--- src/rtl/urv_mult_pipe.sv ---
// Pipelined RV32M/RV64M multiplier with tagged, in-order writeback.
// Macro URV_MULH_EN enables MULH/MULHSU/MULHU (the full 2*WIDTH-bit product).
module urv_mult_pipe #(
    parameter int WIDTH   = 32,
    parameter int LATENCY = 2,
    parameter int TAG_W   = 5
) (
    input  logic             clk_i,
    input  logic             rst_n_i,
    input  logic             stall_i,
    input  logic             flush_i,
    input  logic             d_valid_i,
    input  logic [WIDTH-1:0] d_rs1_i,
    input  logic [WIDTH-1:0] d_rs2_i,
    input  logic [2:0]       d_fun_i,
    input  logic [TAG_W-1:0] d_tag_i,
    output logic             w_valid_o,
    output logic [WIDTH-1:0] w_rd_o,
    output logic [TAG_W-1:0] w_tag_o,
    output logic             busy_o
);

`ifdef URV_MULH_EN
    localparam int XW = WIDTH + 1;
`else
    localparam int XW = WIDTH;
`endif

    logic                    rsv;
    logic                    hi;
    logic                    zero;
    logic signed [XW-1:0]    a_x;
    logic signed [XW-1:0]    b_x;
    logic                    ld0;

    logic                    s1_v;
    logic signed [XW-1:0]    s1_a;
    logic signed [XW-1:0]    s1_b;
    logic                    s1_zero;
    logic [TAG_W-1:0]        s1_tag;
`ifdef URV_MULH_EN
    logic                    s1_hi;
    logic                    sa;
    logic                    sb;
    logic signed [2*WIDTH-1:0] prod;
`else
    logic [WIDTH-1:0]        prod;
`endif
    logic [WIDTH-1:0]        res;

    always_comb begin
        rsv = d_fun_i[2];
        hi  = !d_fun_i[2] && (d_fun_i[1:0] != 2'b00);
`ifdef URV_MULH_EN
        sa   = (d_fun_i == 3'b001) || (d_fun_i == 3'b010);
        sb   = (d_fun_i == 3'b001);
        a_x  = {sa & d_rs1_i[WIDTH-1], d_rs1_i};
        b_x  = {sb & d_rs2_i[WIDTH-1], d_rs2_i};
        zero = rsv;
`else
        a_x  = d_rs1_i;
        b_x  = d_rs2_i;
        // high-half ops still flow through the pipe, but yield zero
        zero = rsv | hi;
`endif
    end

    assign ld0 = d_valid_i & ~stall_i & ~flush_i;

    always_ff @(posedge clk_i or negedge rst_n_i) begin
        if (!rst_n_i) begin
            s1_v    <= 1'b0;
            s1_a    <= '0;
            s1_b    <= '0;
            s1_zero <= 1'b0;
            s1_tag  <= '0;
`ifdef URV_MULH_EN
            s1_hi   <= 1'b0;
`endif
        end else begin
            if (flush_i)
                s1_v <= 1'b0;
            else if (!stall_i)
                s1_v <= d_valid_i;
            if (ld0) begin
                s1_a    <= a_x;
                s1_b    <= b_x;
                s1_zero <= zero;
                s1_tag  <= d_tag_i;
`ifdef URV_MULH_EN
                s1_hi   <= hi;
`endif
            end
        end
    end

    always_comb begin
`ifdef URV_MULH_EN
        prod = (2*WIDTH)'(s1_a) * (2*WIDTH)'(s1_b);
        if (s1_zero)
            res = '0;
        else if (s1_hi)
            res = prod[2*WIDTH-1:WIDTH];
        else
            res = prod[WIDTH-1:0];
`else
        prod = s1_a * s1_b;
        res  = s1_zero ? '0 : prod;
`endif
    end

    // result chain; the last entry is the writeback register
    logic [LATENCY-1:0] v_q;
    logic [LATENCY-1:0] c_v;
    logic [WIDTH-1:0]   r_q [LATENCY];
    logic [WIDTH-1:0]   c_r [LATENCY];
    logic [TAG_W-1:0]   t_q [LATENCY];
    logic [TAG_W-1:0]   c_t [LATENCY];

    always_comb begin
        c_v = '0;
        for (int i = 0; i < LATENCY; i++) begin
            c_r[i] = '0;
            c_t[i] = '0;
        end
        c_v[0] = s1_v;
        c_r[0] = res;
        c_t[0] = s1_tag;
        for (int i = 1; i < LATENCY; i++) begin
            c_v[i] = v_q[i-1];
            c_r[i] = r_q[i-1];
            c_t[i] = t_q[i-1];
        end
    end

    always_ff @(posedge clk_i or negedge rst_n_i) begin
        if (!rst_n_i) begin
            v_q <= '0;
            for (int i = 0; i < LATENCY; i++) begin
                r_q[i] <= '0;
                t_q[i] <= '0;
            end
        end else begin
            if (flush_i)
                v_q <= '0;
            else if (!stall_i)
                v_q <= c_v;
            for (int i = 0; i < LATENCY; i++) begin
                if (c_v[i] && !stall_i && !flush_i) begin
                    r_q[i] <= c_r[i];
                    t_q[i] <= c_t[i];
                end
            end
        end
    end

    assign w_valid_o = v_q[LATENCY-1];
    assign w_rd_o    = r_q[LATENCY-1];
    assign w_tag_o   = t_q[LATENCY-1];
    assign busy_o    = s1_v | (|v_q);

endmodule

--- config.mk ---
export PLATFORM = ihp-sg13g2
export DESIGN_NAME = urv_mult_pipe
export DESIGN_NICKNAME = d
export VERILOG_FILES = /design/src/rtl/urv_mult_pipe.sv
export SDC_FILE = /design/constraint.sdc
export NUM_CORES = 1
export LEC_CHECK = 0
export BUFFER_PORTS_ARGS = -buffer_cell sg13g2_buf_1
export CAP_MARGIN = 15
export CORE_UTILIZATION = 66
export DETAILED_ROUTE_END_ITERATION = 8
export HOLD_SLACK_MARGIN = 0.08
export PLACE_DENSITY = 0.84
export RECOVER_POWER = 25
export SLEW_MARGIN = 20
export SYNTH_ARGS = -nofsm -noshare
export SYNTH_HDL_FRONTEND = slang
export SYNTH_SLANG_ARGS = --single-unit
--- constraint.sdc ---
create_clock -name clk_i -period 5.2 [get_ports clk_i]
set_input_delay 0 -clock clk_i [delete_from_list [all_inputs] [get_ports clk_i]]
set_output_delay 0 -clock clk_i [all_outputs]
set_load 0.02 [all_outputs]
* Word-level counts from Yosys, hierarchy flattened
Index checks and enable logic that the tools add are counted. W data, S select, Z words.
Cells by class: reductions and logical operators 10, bitwise logic cells 6, multipliers 1, mux-type cells 5, eq/ne operators 1
Operator list (count):
- $mul A32 B32 Y32 | 1
- $mux W32 | 1
- $logic_and A1 B1 Y1 | 5
- $mux W2 | 2
- $logic_not A1 Y1 | 3
- $and A1 B1 Y1 | 2
- $mux W1 | 2
- $ne A2 B1 Y1 const B | 1
- $not A1 Y1 | 2
- $or A1 B1 Y1 | 2
- $reduce_bool A2 Y1 | 1
- $reduce_or A2 Y1 | 1
Word-level totals: bits in registers 147, logic and storage cells 33, output and inout port bits 39, input bits 77

* Logic depth before layout (Yosys ltp)
Gate-level depths: netlist of the first run.
depth in word-level cells 3, depth in mapped cells 36, gate-level depth less buffers 24

* Worst setup path after synthesis of the first run
No wires, ideal clock.
kind reg2reg, start reg s1_a[0], end reg r_q (netlist bit c_r[30]), slack 1.320 ns, stages on the path, launching flop included 35, library setup time 0.128 ns, period minus slack after synthesis 3.880 ns, required time 5.072 ns, path buffers 10, data arrival time 3.752 ns, path through dfrbpq_1 -> buf_4 -> and2_1 -> buf_4 -> nand3_1 -> buf_1 -> xor2_1 -> xnor2_1 -> buf_2 -> nand2b_1 -> buf_2 -> nor3_1 -> nor4_1 -> nor4_1 -> xor2_1 -> xnor2_1 -> xnor2_1 -> nor4_1 -> nor3_2 -> a221oi_1 -> buf_2 -> a221oi_1 -> nor4_2 -> o21ai_1 -> buf_4 -> o21ai_1 -> buf_2 -> a22oi_1 -> o21ai_1 -> buf_2 -> a21oi_2 -> or3_1 -> buf_2 -> xnor2_1 -> o21ai_1
On the way: cells in the longest elaborated chain, start to end 2
Ends and longest elaborated chain:
- from (decl) | line 37 | logic signed [XW-1:0] s1_a;
- from (signal assigned) | line 73 | s1_a <= '0;
- from (signal assigned) | line 86 | s1_a <= a_x;
- $mul A32 B32 Y32 | line 107 | prod = s1_a * s1_b;
- $mux W32 | line 108 | res = s1_zero ? '0 : prod;
- to (signal, indexed assignment) | line 150 | r_q[i] <= c_r[i];
- to (decl) | line 115 | logic [WIDTH-1:0] r_q [LATENCY];
No other way between the ends. A chain may end at the register's enable or synchronous reset.

* Worst setup path in the final report of the first run
start reg s1_b[8], end reg r_q (netlist bit c_r[30])
On the way: cells in the longest elaborated chain, start to end 2
Ends and longest elaborated chain:
- from (decl) | line 38 | logic signed [XW-1:0] s1_b;
- from (signal assigned) | line 74 | s1_b <= '0;
- from (signal assigned) | line 87 | s1_b <= b_x;
- $mul A32 B32 Y32 | line 107
- $mux W32 | line 108
No other way between the ends.

==> flow_metrics.tcl, run 1 <==
set metrics [dict create \
    dieArea_um2 99300 \
    synth_top_area_share_pct 19.2 \
    crit_path_top_delay_cell "dfrbpq_1" \
    antenna_cells 0 \
    taps 0 \
    post-route-min-period_ps 4800 \
    routed_via_density 6.49 \
    area_delta_synth_final_pct 6.84 \
    nFillCells 3743 \
    finalClockSkew_ps 71.0 \
    drt_iter0_markers 2171 \
    cts_inserted_buffers 49 \
    drv_slew 0 \
    violations "fanout limit" \
    clock.fmax_mhz 208 \
    r2r_cells 31 \
    dp_slack_ps 240 \
    max_stage_delay_ps 270 \
    cts_tree "built" \
    clock_latency_ps 350 \
    synth_warnings 1 \
    port_buffers 115 \
    worstMarginPinSlew_ps 445 \
    syn_area_um2 51800 \
    ys_seq_area_share_pct 13.9 \
    start_util_pct 67.1 \
    crit_required_ps 5340 \
    synth.largest_area_cell "xnor2_1" \
    multi_input_area_um2 39300 \
    seqCellArea_um2 7200 \
    cp-end-kind "flip-flop" \
    drive_above_1_share_pct 3.40 \
    most-common-layout-cells "nand2_1 (791), xnor2_1 (686), buf_1 (481)" \
    synth_area_leaders "xnor2_1 (19%), dfrbpq_1 (14%), nand2_1 (11%), xor2_1 (6.9%), o21ai_1 (6.4%)" \
    synth_fp_nets 4393 \
    clock-root-buffer "buf_16" \
    dieWidth_um 315 \
    antenna_left 0 \
    status "finished with violations" \
    mostFrequentLayoutCell "nand2_1" \
    drc_errors 0 \
    path_class "reg2reg" \
    synthCells 4316 \
    antenna_found_initial 0 \
    place.gp.congestion 0.536 \
    grt_overflow 0 \
    finalCritPeriodShare_pct 92.3 \
    hold_path_depth 3 \
    dr.pass1.iters 5 \
    core_area_um2 77200 \
    start_kind "flip-flop" \
    hold_violations 0 \
    worstHoldPathType "in2reg" \
    dp_hpwl_um 86200 \
    grt_max_degree 17 \
    ys_types 37 \
    grt_pass1_wl_um 170000 \
    first_global_vias 26848 \
    hold_ws_ps 236 \
    arrival_ps 4940 \
    clock-sinks 147 \
    clkSlewWorstSetupHoldPaths_ps 20 \
    drv_cap 0 \
    vias 29981 \
    cpMostUsedCell "o21ai_1" \
    ys_ff_latch 147 \
    syn_area_per_cell_um2 12.0 \
    track_usage_pct 14.2 \
    drv_fanout 1 \
    crit_fanout 8 \
    die_h_um 315 \
    clk_path_buf_depth 3 \
    setup_ws_ps 403 \
    wl_per_cell_um 24.5 \
    wl_um 113000 \
    htree_levels 5 \
    nNetsFinal 4686 \
    io_pins 116 \
    fin_util_pct 71.7 \
    rows 73 \
    max-slew-margin-rel_pct 82.2 \
    setup_viol 0 \
]
[state kept, by name, summed over array words and instances, names as in the netlist, 2 cells and up]
name / flops
c_t: 5
w_rd_o: 32
c_r: 32
s1_tag: 5
w_tag_o: 5
s1_a: 32
s1_b: 32
v_q: 2
[stage by stage]
step	cell area (um2)	instances	TNS, ps
floorplan	51800	4316	0
global placement	49900	4307	0
detailed placement	49900	4307	0
CTS	53500	4447	0
global route	55400	4620	-330
finish	55400	4620	0
[critical path: cells and delay by family, from the launching register on]
kind / cells / cell delay (ps)
AO/OA/AOI/OAI: 12 / 1630
XOR/XNOR: 6 / 830
buffers and inverters: 7 / 980
flip-flops: 1 / 270
AND/OR/NAND/NOR: 6 / 870
[cells in the mapped netlist (all sizes together)]
library cell / n
nand2: 797
xnor2: 686
buf: 431
o21ai: 364
xor2: 248
nor2: 236
a21oi: 215
dfrbpq: 147
mux2: 130
and2: 125
a21o: 116
a22oi: 102
or2: 101
nand4: 98
nand3: 92
nand2b: 70
inv: 68
nor3: 65
nor2b: 58
and3: 36
a221oi: 34
nor4: 30
nand3b: 22
or3: 22
and4: 16
or4: 7
[worst paths after layout]
| path | start | end | slack [ps] |
|---|---|---|---|
| setup / recovery | s1_b[8]$_DFFE_PN0P_ | c_r[30]$_DFFE_PN0P_ | 400 |
| hold / removal | flush_i | v_q[1]$_DFFE_PN0P_ | 240 |
| setup reg to reg | s1_b[8]$_DFFE_PN0P_ | c_r[30]$_DFFE_PN0P_ | 400 |
| hold reg to reg | c_r[11]$_DFFE_PN0P_ | c_r[11]$_DFFE_PN0P_ | 280 |
| max in group asynchronous | rst_n_i | w_rd_o[20]$_DFFE_PN0P_ | 3670 |
| min in group asynchronous | rst_n_i | s1_b[26]$_DFFE_PN0P_ | 390 |
[cell families after synthesis]
kind of cell	after synthesis	share of synthesized area (%)
AND/OR/NAND/NOR	1775	28.9
XOR/XNOR	934	26.2
AO/OA/AOI/OAI	831	16.1
buffers and inverters	499	10.3
flip-flops	147	13.9
multiplexers	130	4.55
[layout make-up]
cell class                      instances  area share [%]
Multi-Input combinational cell       3670            71.1
Inverter                               68           0.669
Clock buffer                           49            4.01
Sequential cell                       147            13.0
Timing Repair Buffer                  673            11.1
Clock inverter                         13           0.128
[per-layer routing]
layer	routed length, um	GRT usage, %	part of all wire, %	up-vias
Metal3	45800	21.2	40	1493
Metal5	228	0.0244	0.20	-
Metal4	12200	1.40	11	31
Metal2	55200	35.4	49	13515
Metal1	-	-	-	14942
[what timing repair did]
action,CTS,global route
hold endpoints to repair,76,45
setup buffers,0,128
endpoints found under the setup margin,0,8
gates resized for setup,0,52
hold buffers,78,45
Power of run 1 is not shown: default switching activity piles up to over one toggle a cycle in this logic, so the estimate is an artifact.
==> run 2, diff against run 1 <==
CORE_ASPECT_RATIO = 0.8   (was default)
REMOVE_ABC_BUFFERS = 1   (was default)
==> run 2 against run 1 <==
The flow still finishes with violations (fanout limit). Via count up 0.60%. Flip-flop and latch count unchanged. Cell count is 1.1% lower. Sequential share of layout area is 0.18 points higher. Critical path depth up 1.
==> flow_metrics.tcl, run 2 (same netlist as run 1, synthesis figures left out) <==
set metrics [dict create \
    grt_overflow 0 \
    dp_hpwl_um 89800 \
    cpMostUsedCell "xnor2_1" \
    clock_latency_ps 330 \
    area_delta_synth_final_pct 5.40 \
    cts_inserted_buffers 49 \
    wl_metal3_um 53500 \
    wl_per_cell_um 26.2 \
    drc_errors 0 \
    track_usage_pct 15.0 \
    crit_path_top_delay_cell "dfrbpq_1" \
    r2r-start "s1_b[9]$_DFFE_PN0P_" \
    drv_cap 0 \
    antenna_cells 0 \
    post-route-min-period_ps 4870 \
    setup_viol 0 \
    violations "fanout limit" \
    status "finished with violations" \
    finalCritPeriodShare_pct 93.7 \
    nNetsFinal 4634 \
    placed_cells 4319 \
    taps 0 \
    first_global_vias 28272 \
    place.gp.congestion 0.582 \
    drv_slew 0 \
    grt_pass1_wl_um 182000 \
    drv_fanout 1 \
    place_area_um2 50000 \
    mostFrequentLayoutCell "nand2_1" \
    antenna_left 0 \
    dr.pass1.iters 5 \
    drive_above_1_share_pct 3.57 \
    worstMarginPinSlew_ps 610 \
    rows 65 \
    start_kind "flip-flop" \
    crit_required_ps 5360 \
    hold_ws_ps 179 \
    htree_levels 5 \
    dieArea_um2 99500 \
    max-slew-margin-rel_pct 75.7 \
    dieWidth_um 348 \
    grt_max_degree 17 \
    arrival_ps 5030 \
    worstHoldPathType "in2reg" \
    crit_fanout 8 \
    clk_path_buf_depth 3 \
    io_pins 116 \
    clock-sinks 147 \
    wl_metal2_um 53800 \
    clkSlewWorstSetupHoldPaths_ps 30 \
    design_area_um2 54600 \
    hp-start "d_valid_i" \
    clock.fmax_mhz 205 \
    cp-startpoint "s1_b[9]$_DFFE_PN0P_" \
    routed_via_density 6.60 \
    wl_um 120000 \
    vias 30160 \
    hold_violations 0 \
    drt_iter0_markers 2431 \
    port_buffers 115 \
    antenna_found_initial 0 \
    cp-end-kind "flip-flop" \
    stdcell_count 4568 \
    core_area_um2 76900 \
    wl_metal4_um 11500 \
    clock-root-buffer "buf_16" \
    most-common-layout-cells "nand2_1 (790), xnor2_1 (686), buf_1 (471)" \
    path_class "reg2reg" \
    finalClockSkew_ps 49.9 \
    die_h_um 286 \
    start_util_pct 67.4 \
    max_stage_delay_ps 240 \
    cts_tree "built" \
]
run 2: worst paths after layout:
kind / end / slack (ps) / depth (start not counted)
worst max-delay path: c_r[31]$_DFFE_PN0P_ / 330 / 32
worst min-delay path: s1_zero$_DFFE_PN0P_ / 180 / 4
worst max register to register: c_r[31]$_DFFE_PN0P_ / 330 / 32
worst min register to register: c_r[7]$_DFFE_PN0P_ / 280 / 2
max in group asynchronous: s1_b[18]$_DFFE_PN0P_ / 3400 / 7
min in group asynchronous: w_rd_o[6]$_DFFE_PN0P_ / 370 / 2
run 2: metrics by stage:
step	util (%)	setup TNS, ps	setup WS (ps)
5_1_grt	71.0	-199	-106
3_5_place_dp	65.1	0	109
4_1_cts	69.7	0	158
2_1_floorplan	-	0	602
6_report	71.0	0	327
3_3_place_gp	65.1	0	277
run 2: metal layers:
layer   share of wire [%]  vias up  GRT usage (%)
Metal3                 45     1627           24.8
Metal1                  -    14839              -
Metal2                 45    13631           34.5
Metal4                9.6       63           1.77
Metal5               0.58        -          0.165
run 2: layout make-up:
cell class / count / area (um2)
Multi-Input combinational cell: 3670 / 39400
Fill cell: 3750 / 22300
Sequential cell: 147 / 7210
Timing Repair Buffer: 621 / 5380
Clock buffer: 49 / 2220
Inverter: 68 / 370
Clock inverter: 13 / 70.8
run 2: timing repair:
item / in CTS / in global routing
hold endpoints to repair: 76 / 0
gates resized for setup: 0 / 59
setup endpoints to repair: 2 / 8
pin swaps: 1 / 76
hold buffers: 77 / 0
setup buffers: 1 / 109
run 2: critical path: cells and delay by family, from the launching register on:
kind / cells / cell delay [ps]
buffers and inverters: 8 / 1230
XOR/XNOR: 8 / 1250
flip-flops: 1 / 240
AND/OR/NAND/NOR: 8 / 890
AO/OA/AOI/OAI: 8 / 1120
Power of run 2 is left out for the same reason.
==> run 3, diff against run 2 <==
clock period = 6.2 ns   (was 5.2 ns; I/O delays follow)
==> run 3 against run 2 <==
The flow still finishes with violations (fanout limit). Sequential share of layout area grew 0.30 points. Global-route usage shrank 0.067 points. Fmax is 15% lower. Clock skew fell by 34 ps. Via count shrank 1.8%. Die area did not move. Routed wire length is 2.6% lower. Worst hold slack better by 69 ps. Critical path depth shrank 3. Cell count down 3.0%. Register-to-register slack better by 120 ps. Non-clock buffer count is 137 lower.
==> flow_metrics.tcl, run 3 (same netlist as run 1, synthesis figures left out) <==
set metrics [dict create \
    drc_errors 0 \
    grt_overflow 0 \
    crit_family "compound AO/OA/AOI/OAI gates" \
    antenna_left 0 \
    r2r-end "c_r[31]$_DFFE_PN0P_" \
    clock_latency_ps 310 \
    r2r_cells 29 \
    crit_required_ps 6370 \
    status "finished with violations" \
    hp-start "flush_i" \
    routed_via_density 6.68 \
    path_class "reg2reg" \
    r2r_slack_ps 440 \
    drt_iter0_markers 2476 \
    port_buffers 115 \
    setup_viol 0 \
    worstMarginPinSlew_ps 524 \
    drive_above_1_share_pct 1.65 \
    dieArea_um2 99500 \
    wl_um 116000 \
    clkSlewWorstSetupHoldPaths_ps 20 \
    clock.fmax_mhz 174 \
    min_to "v_q[1]$_DFFE_PN0P_" \
    hold_violations 0 \
    cts_setup_buffers 0 \
    finalCritPeriodShare_pct 92.9 \
    worst-path-buf-inv 6 \
    htree_levels 5 \
    clk_path_buf_depth 3 \
    antenna_found_initial 1 \
    io_pins 116 \
    dp_hpwl_um 89500 \
    core_area_um2 76900 \
    cpMostUsedCell "buf_1" \
    start_util_pct 67.4 \
    dp_slack_ps 677 \
    grt_max_degree 17 \
    violations "fanout limit" \
    finalSetupTns_ps 0 \
    worstHoldPathType "in2reg" \
    track_usage_pct 15.0 \
    nNetsFinal 4497 \
    arrival_ps 5930 \
    crit_fanout 8 \
    start_kind "flip-flop" \
    wl_per_cell_um 26.3 \
    crit_path_top_delay_cell "o21ai_1" \
    most-common-layout-cells "nand2_1 (791), xnor2_1 (686), buf_1 (408)" \
    cts_tree "built" \
    drv_fanout 1 \
    area_delta_synth_final_pct 2.93 \
    post-route-min-period_ps 5760 \
    taps 0 \
    dieWidth_um 348 \
    grt_pass1_wl_um 181000 \
    clock-sinks 147 \
    rsz0062_at_grt "no" \
    drv_cap 0 \
    clock-root-buffer "buf_16" \
    finalClockSkew_ps 16.1 \
    rows 65 \
    cp-end-kind "flip-flop" \
    dr.pass1.iters 5 \
    first_global_vias 28139 \
    drv_slew 0 \
    r2r-start "s1_b[2]$_DFFE_PN0P_" \
    max-slew-margin-rel_pct 79.1 \
    cts_inserted_buffers 49 \
    mostFrequentLayoutCell "nand2_1" \
    max_stage_delay_ps 420 \
    setup_ws_ps 443 \
    die_h_um 286 \
    nFillCells 3870 \
    hold_path_depth 3 \
    vias 29624 \
    place.gp.congestion 0.568 \
]
run 3: cell count changes in the layout (fill, tap and decap cells not counted), sizes merged:
cell         before  now
antennanp         0    1
buf             593  457
dlygate4sd3      77   76
run 3: final cells by class:
type                            count  area, um2  share of cell area [%]
Multi-Input combinational cell   3670      39300                    73.6
Sequential cell                   147       7200                    13.5
Timing Repair Buffer              484       4200                    7.88
Clock buffer                       49       2220                    4.17
Inverter                           68        370                   0.694
Clock inverter                     13       70.8                   0.133
Antenna cell                        1       5.44                  0.0102
run 3: worst register-to-register path, delay by kind of cell (launching register included):
family	cells	stage delay, ps
muxes	1	270
xor gates and xnor gates	6	1180
AOI/OAI and AO/OA	7	1510
and+or+nand+nor	9	1170
DFF	1	280
buffers and inverters	6	1200
run 3: metal layers:
| metal | global-route usage, % | wire [um] | vias up |
|---|---|---|---|
| Metal3 | 24.7 | 52700 | 1436 |
| Metal5 | 0.171 | 676 | - |
| Metal4 | 1.23 | 9830 | 54 |
| Metal2 | 34.8 | 53300 | 13561 |
| Metal1 | - | - | 14573 |
run 3: what timing repair did:
item,in CTS,in global routing
hold buffers,76,0
gates resized for setup,0,0
hold endpoints to repair,75,0
run 3: worst max-delay path by stage:
stage                                    from             endpoint  slack [ps]  cells after the start
final                     s1_b[2]$_DFFE_PN0P_  c_r[31]$_DFFE_PN0P_         440                     29
after global routing      s1_b[2]$_DFFE_PN0P_  c_r[31]$_DFFE_PN0P_          20                     28
after CTS                 s1_b[2]$_DFFE_PN0P_  c_r[31]$_DFFE_PN0P_         630                     29
after detailed placement  s1_b[2]$_DFFE_PN0P_  c_r[31]$_DFFE_PN0P_         680                     29
after global placement    s1_b[2]$_DFFE_PN0P_  c_r[31]$_DFFE_PN0P_         980                     26
after floorplan           s1_b[2]$_DFFE_PN0P_  c_r[30]$_DFFE_PN0P_        1600                     24
run 3: metrics by stage:
step | instances | cell area [um2] | hold slack, ps | utilization [%]
final | 4432 | 53300 | 247 | 69.4
after global routing | 4432 | 53300 | 199 | 69.4
after CTS | 4431 | 53300 | 185 | 69.4
after detailed placement | 4293 | 49800 | 177 | 64.8
after global placement | 4293 | 49800 | 175 | 64.8
after floorplan | 3885 | 46800 | 52.7 | -
Power of run 3 is left out for the same reason.
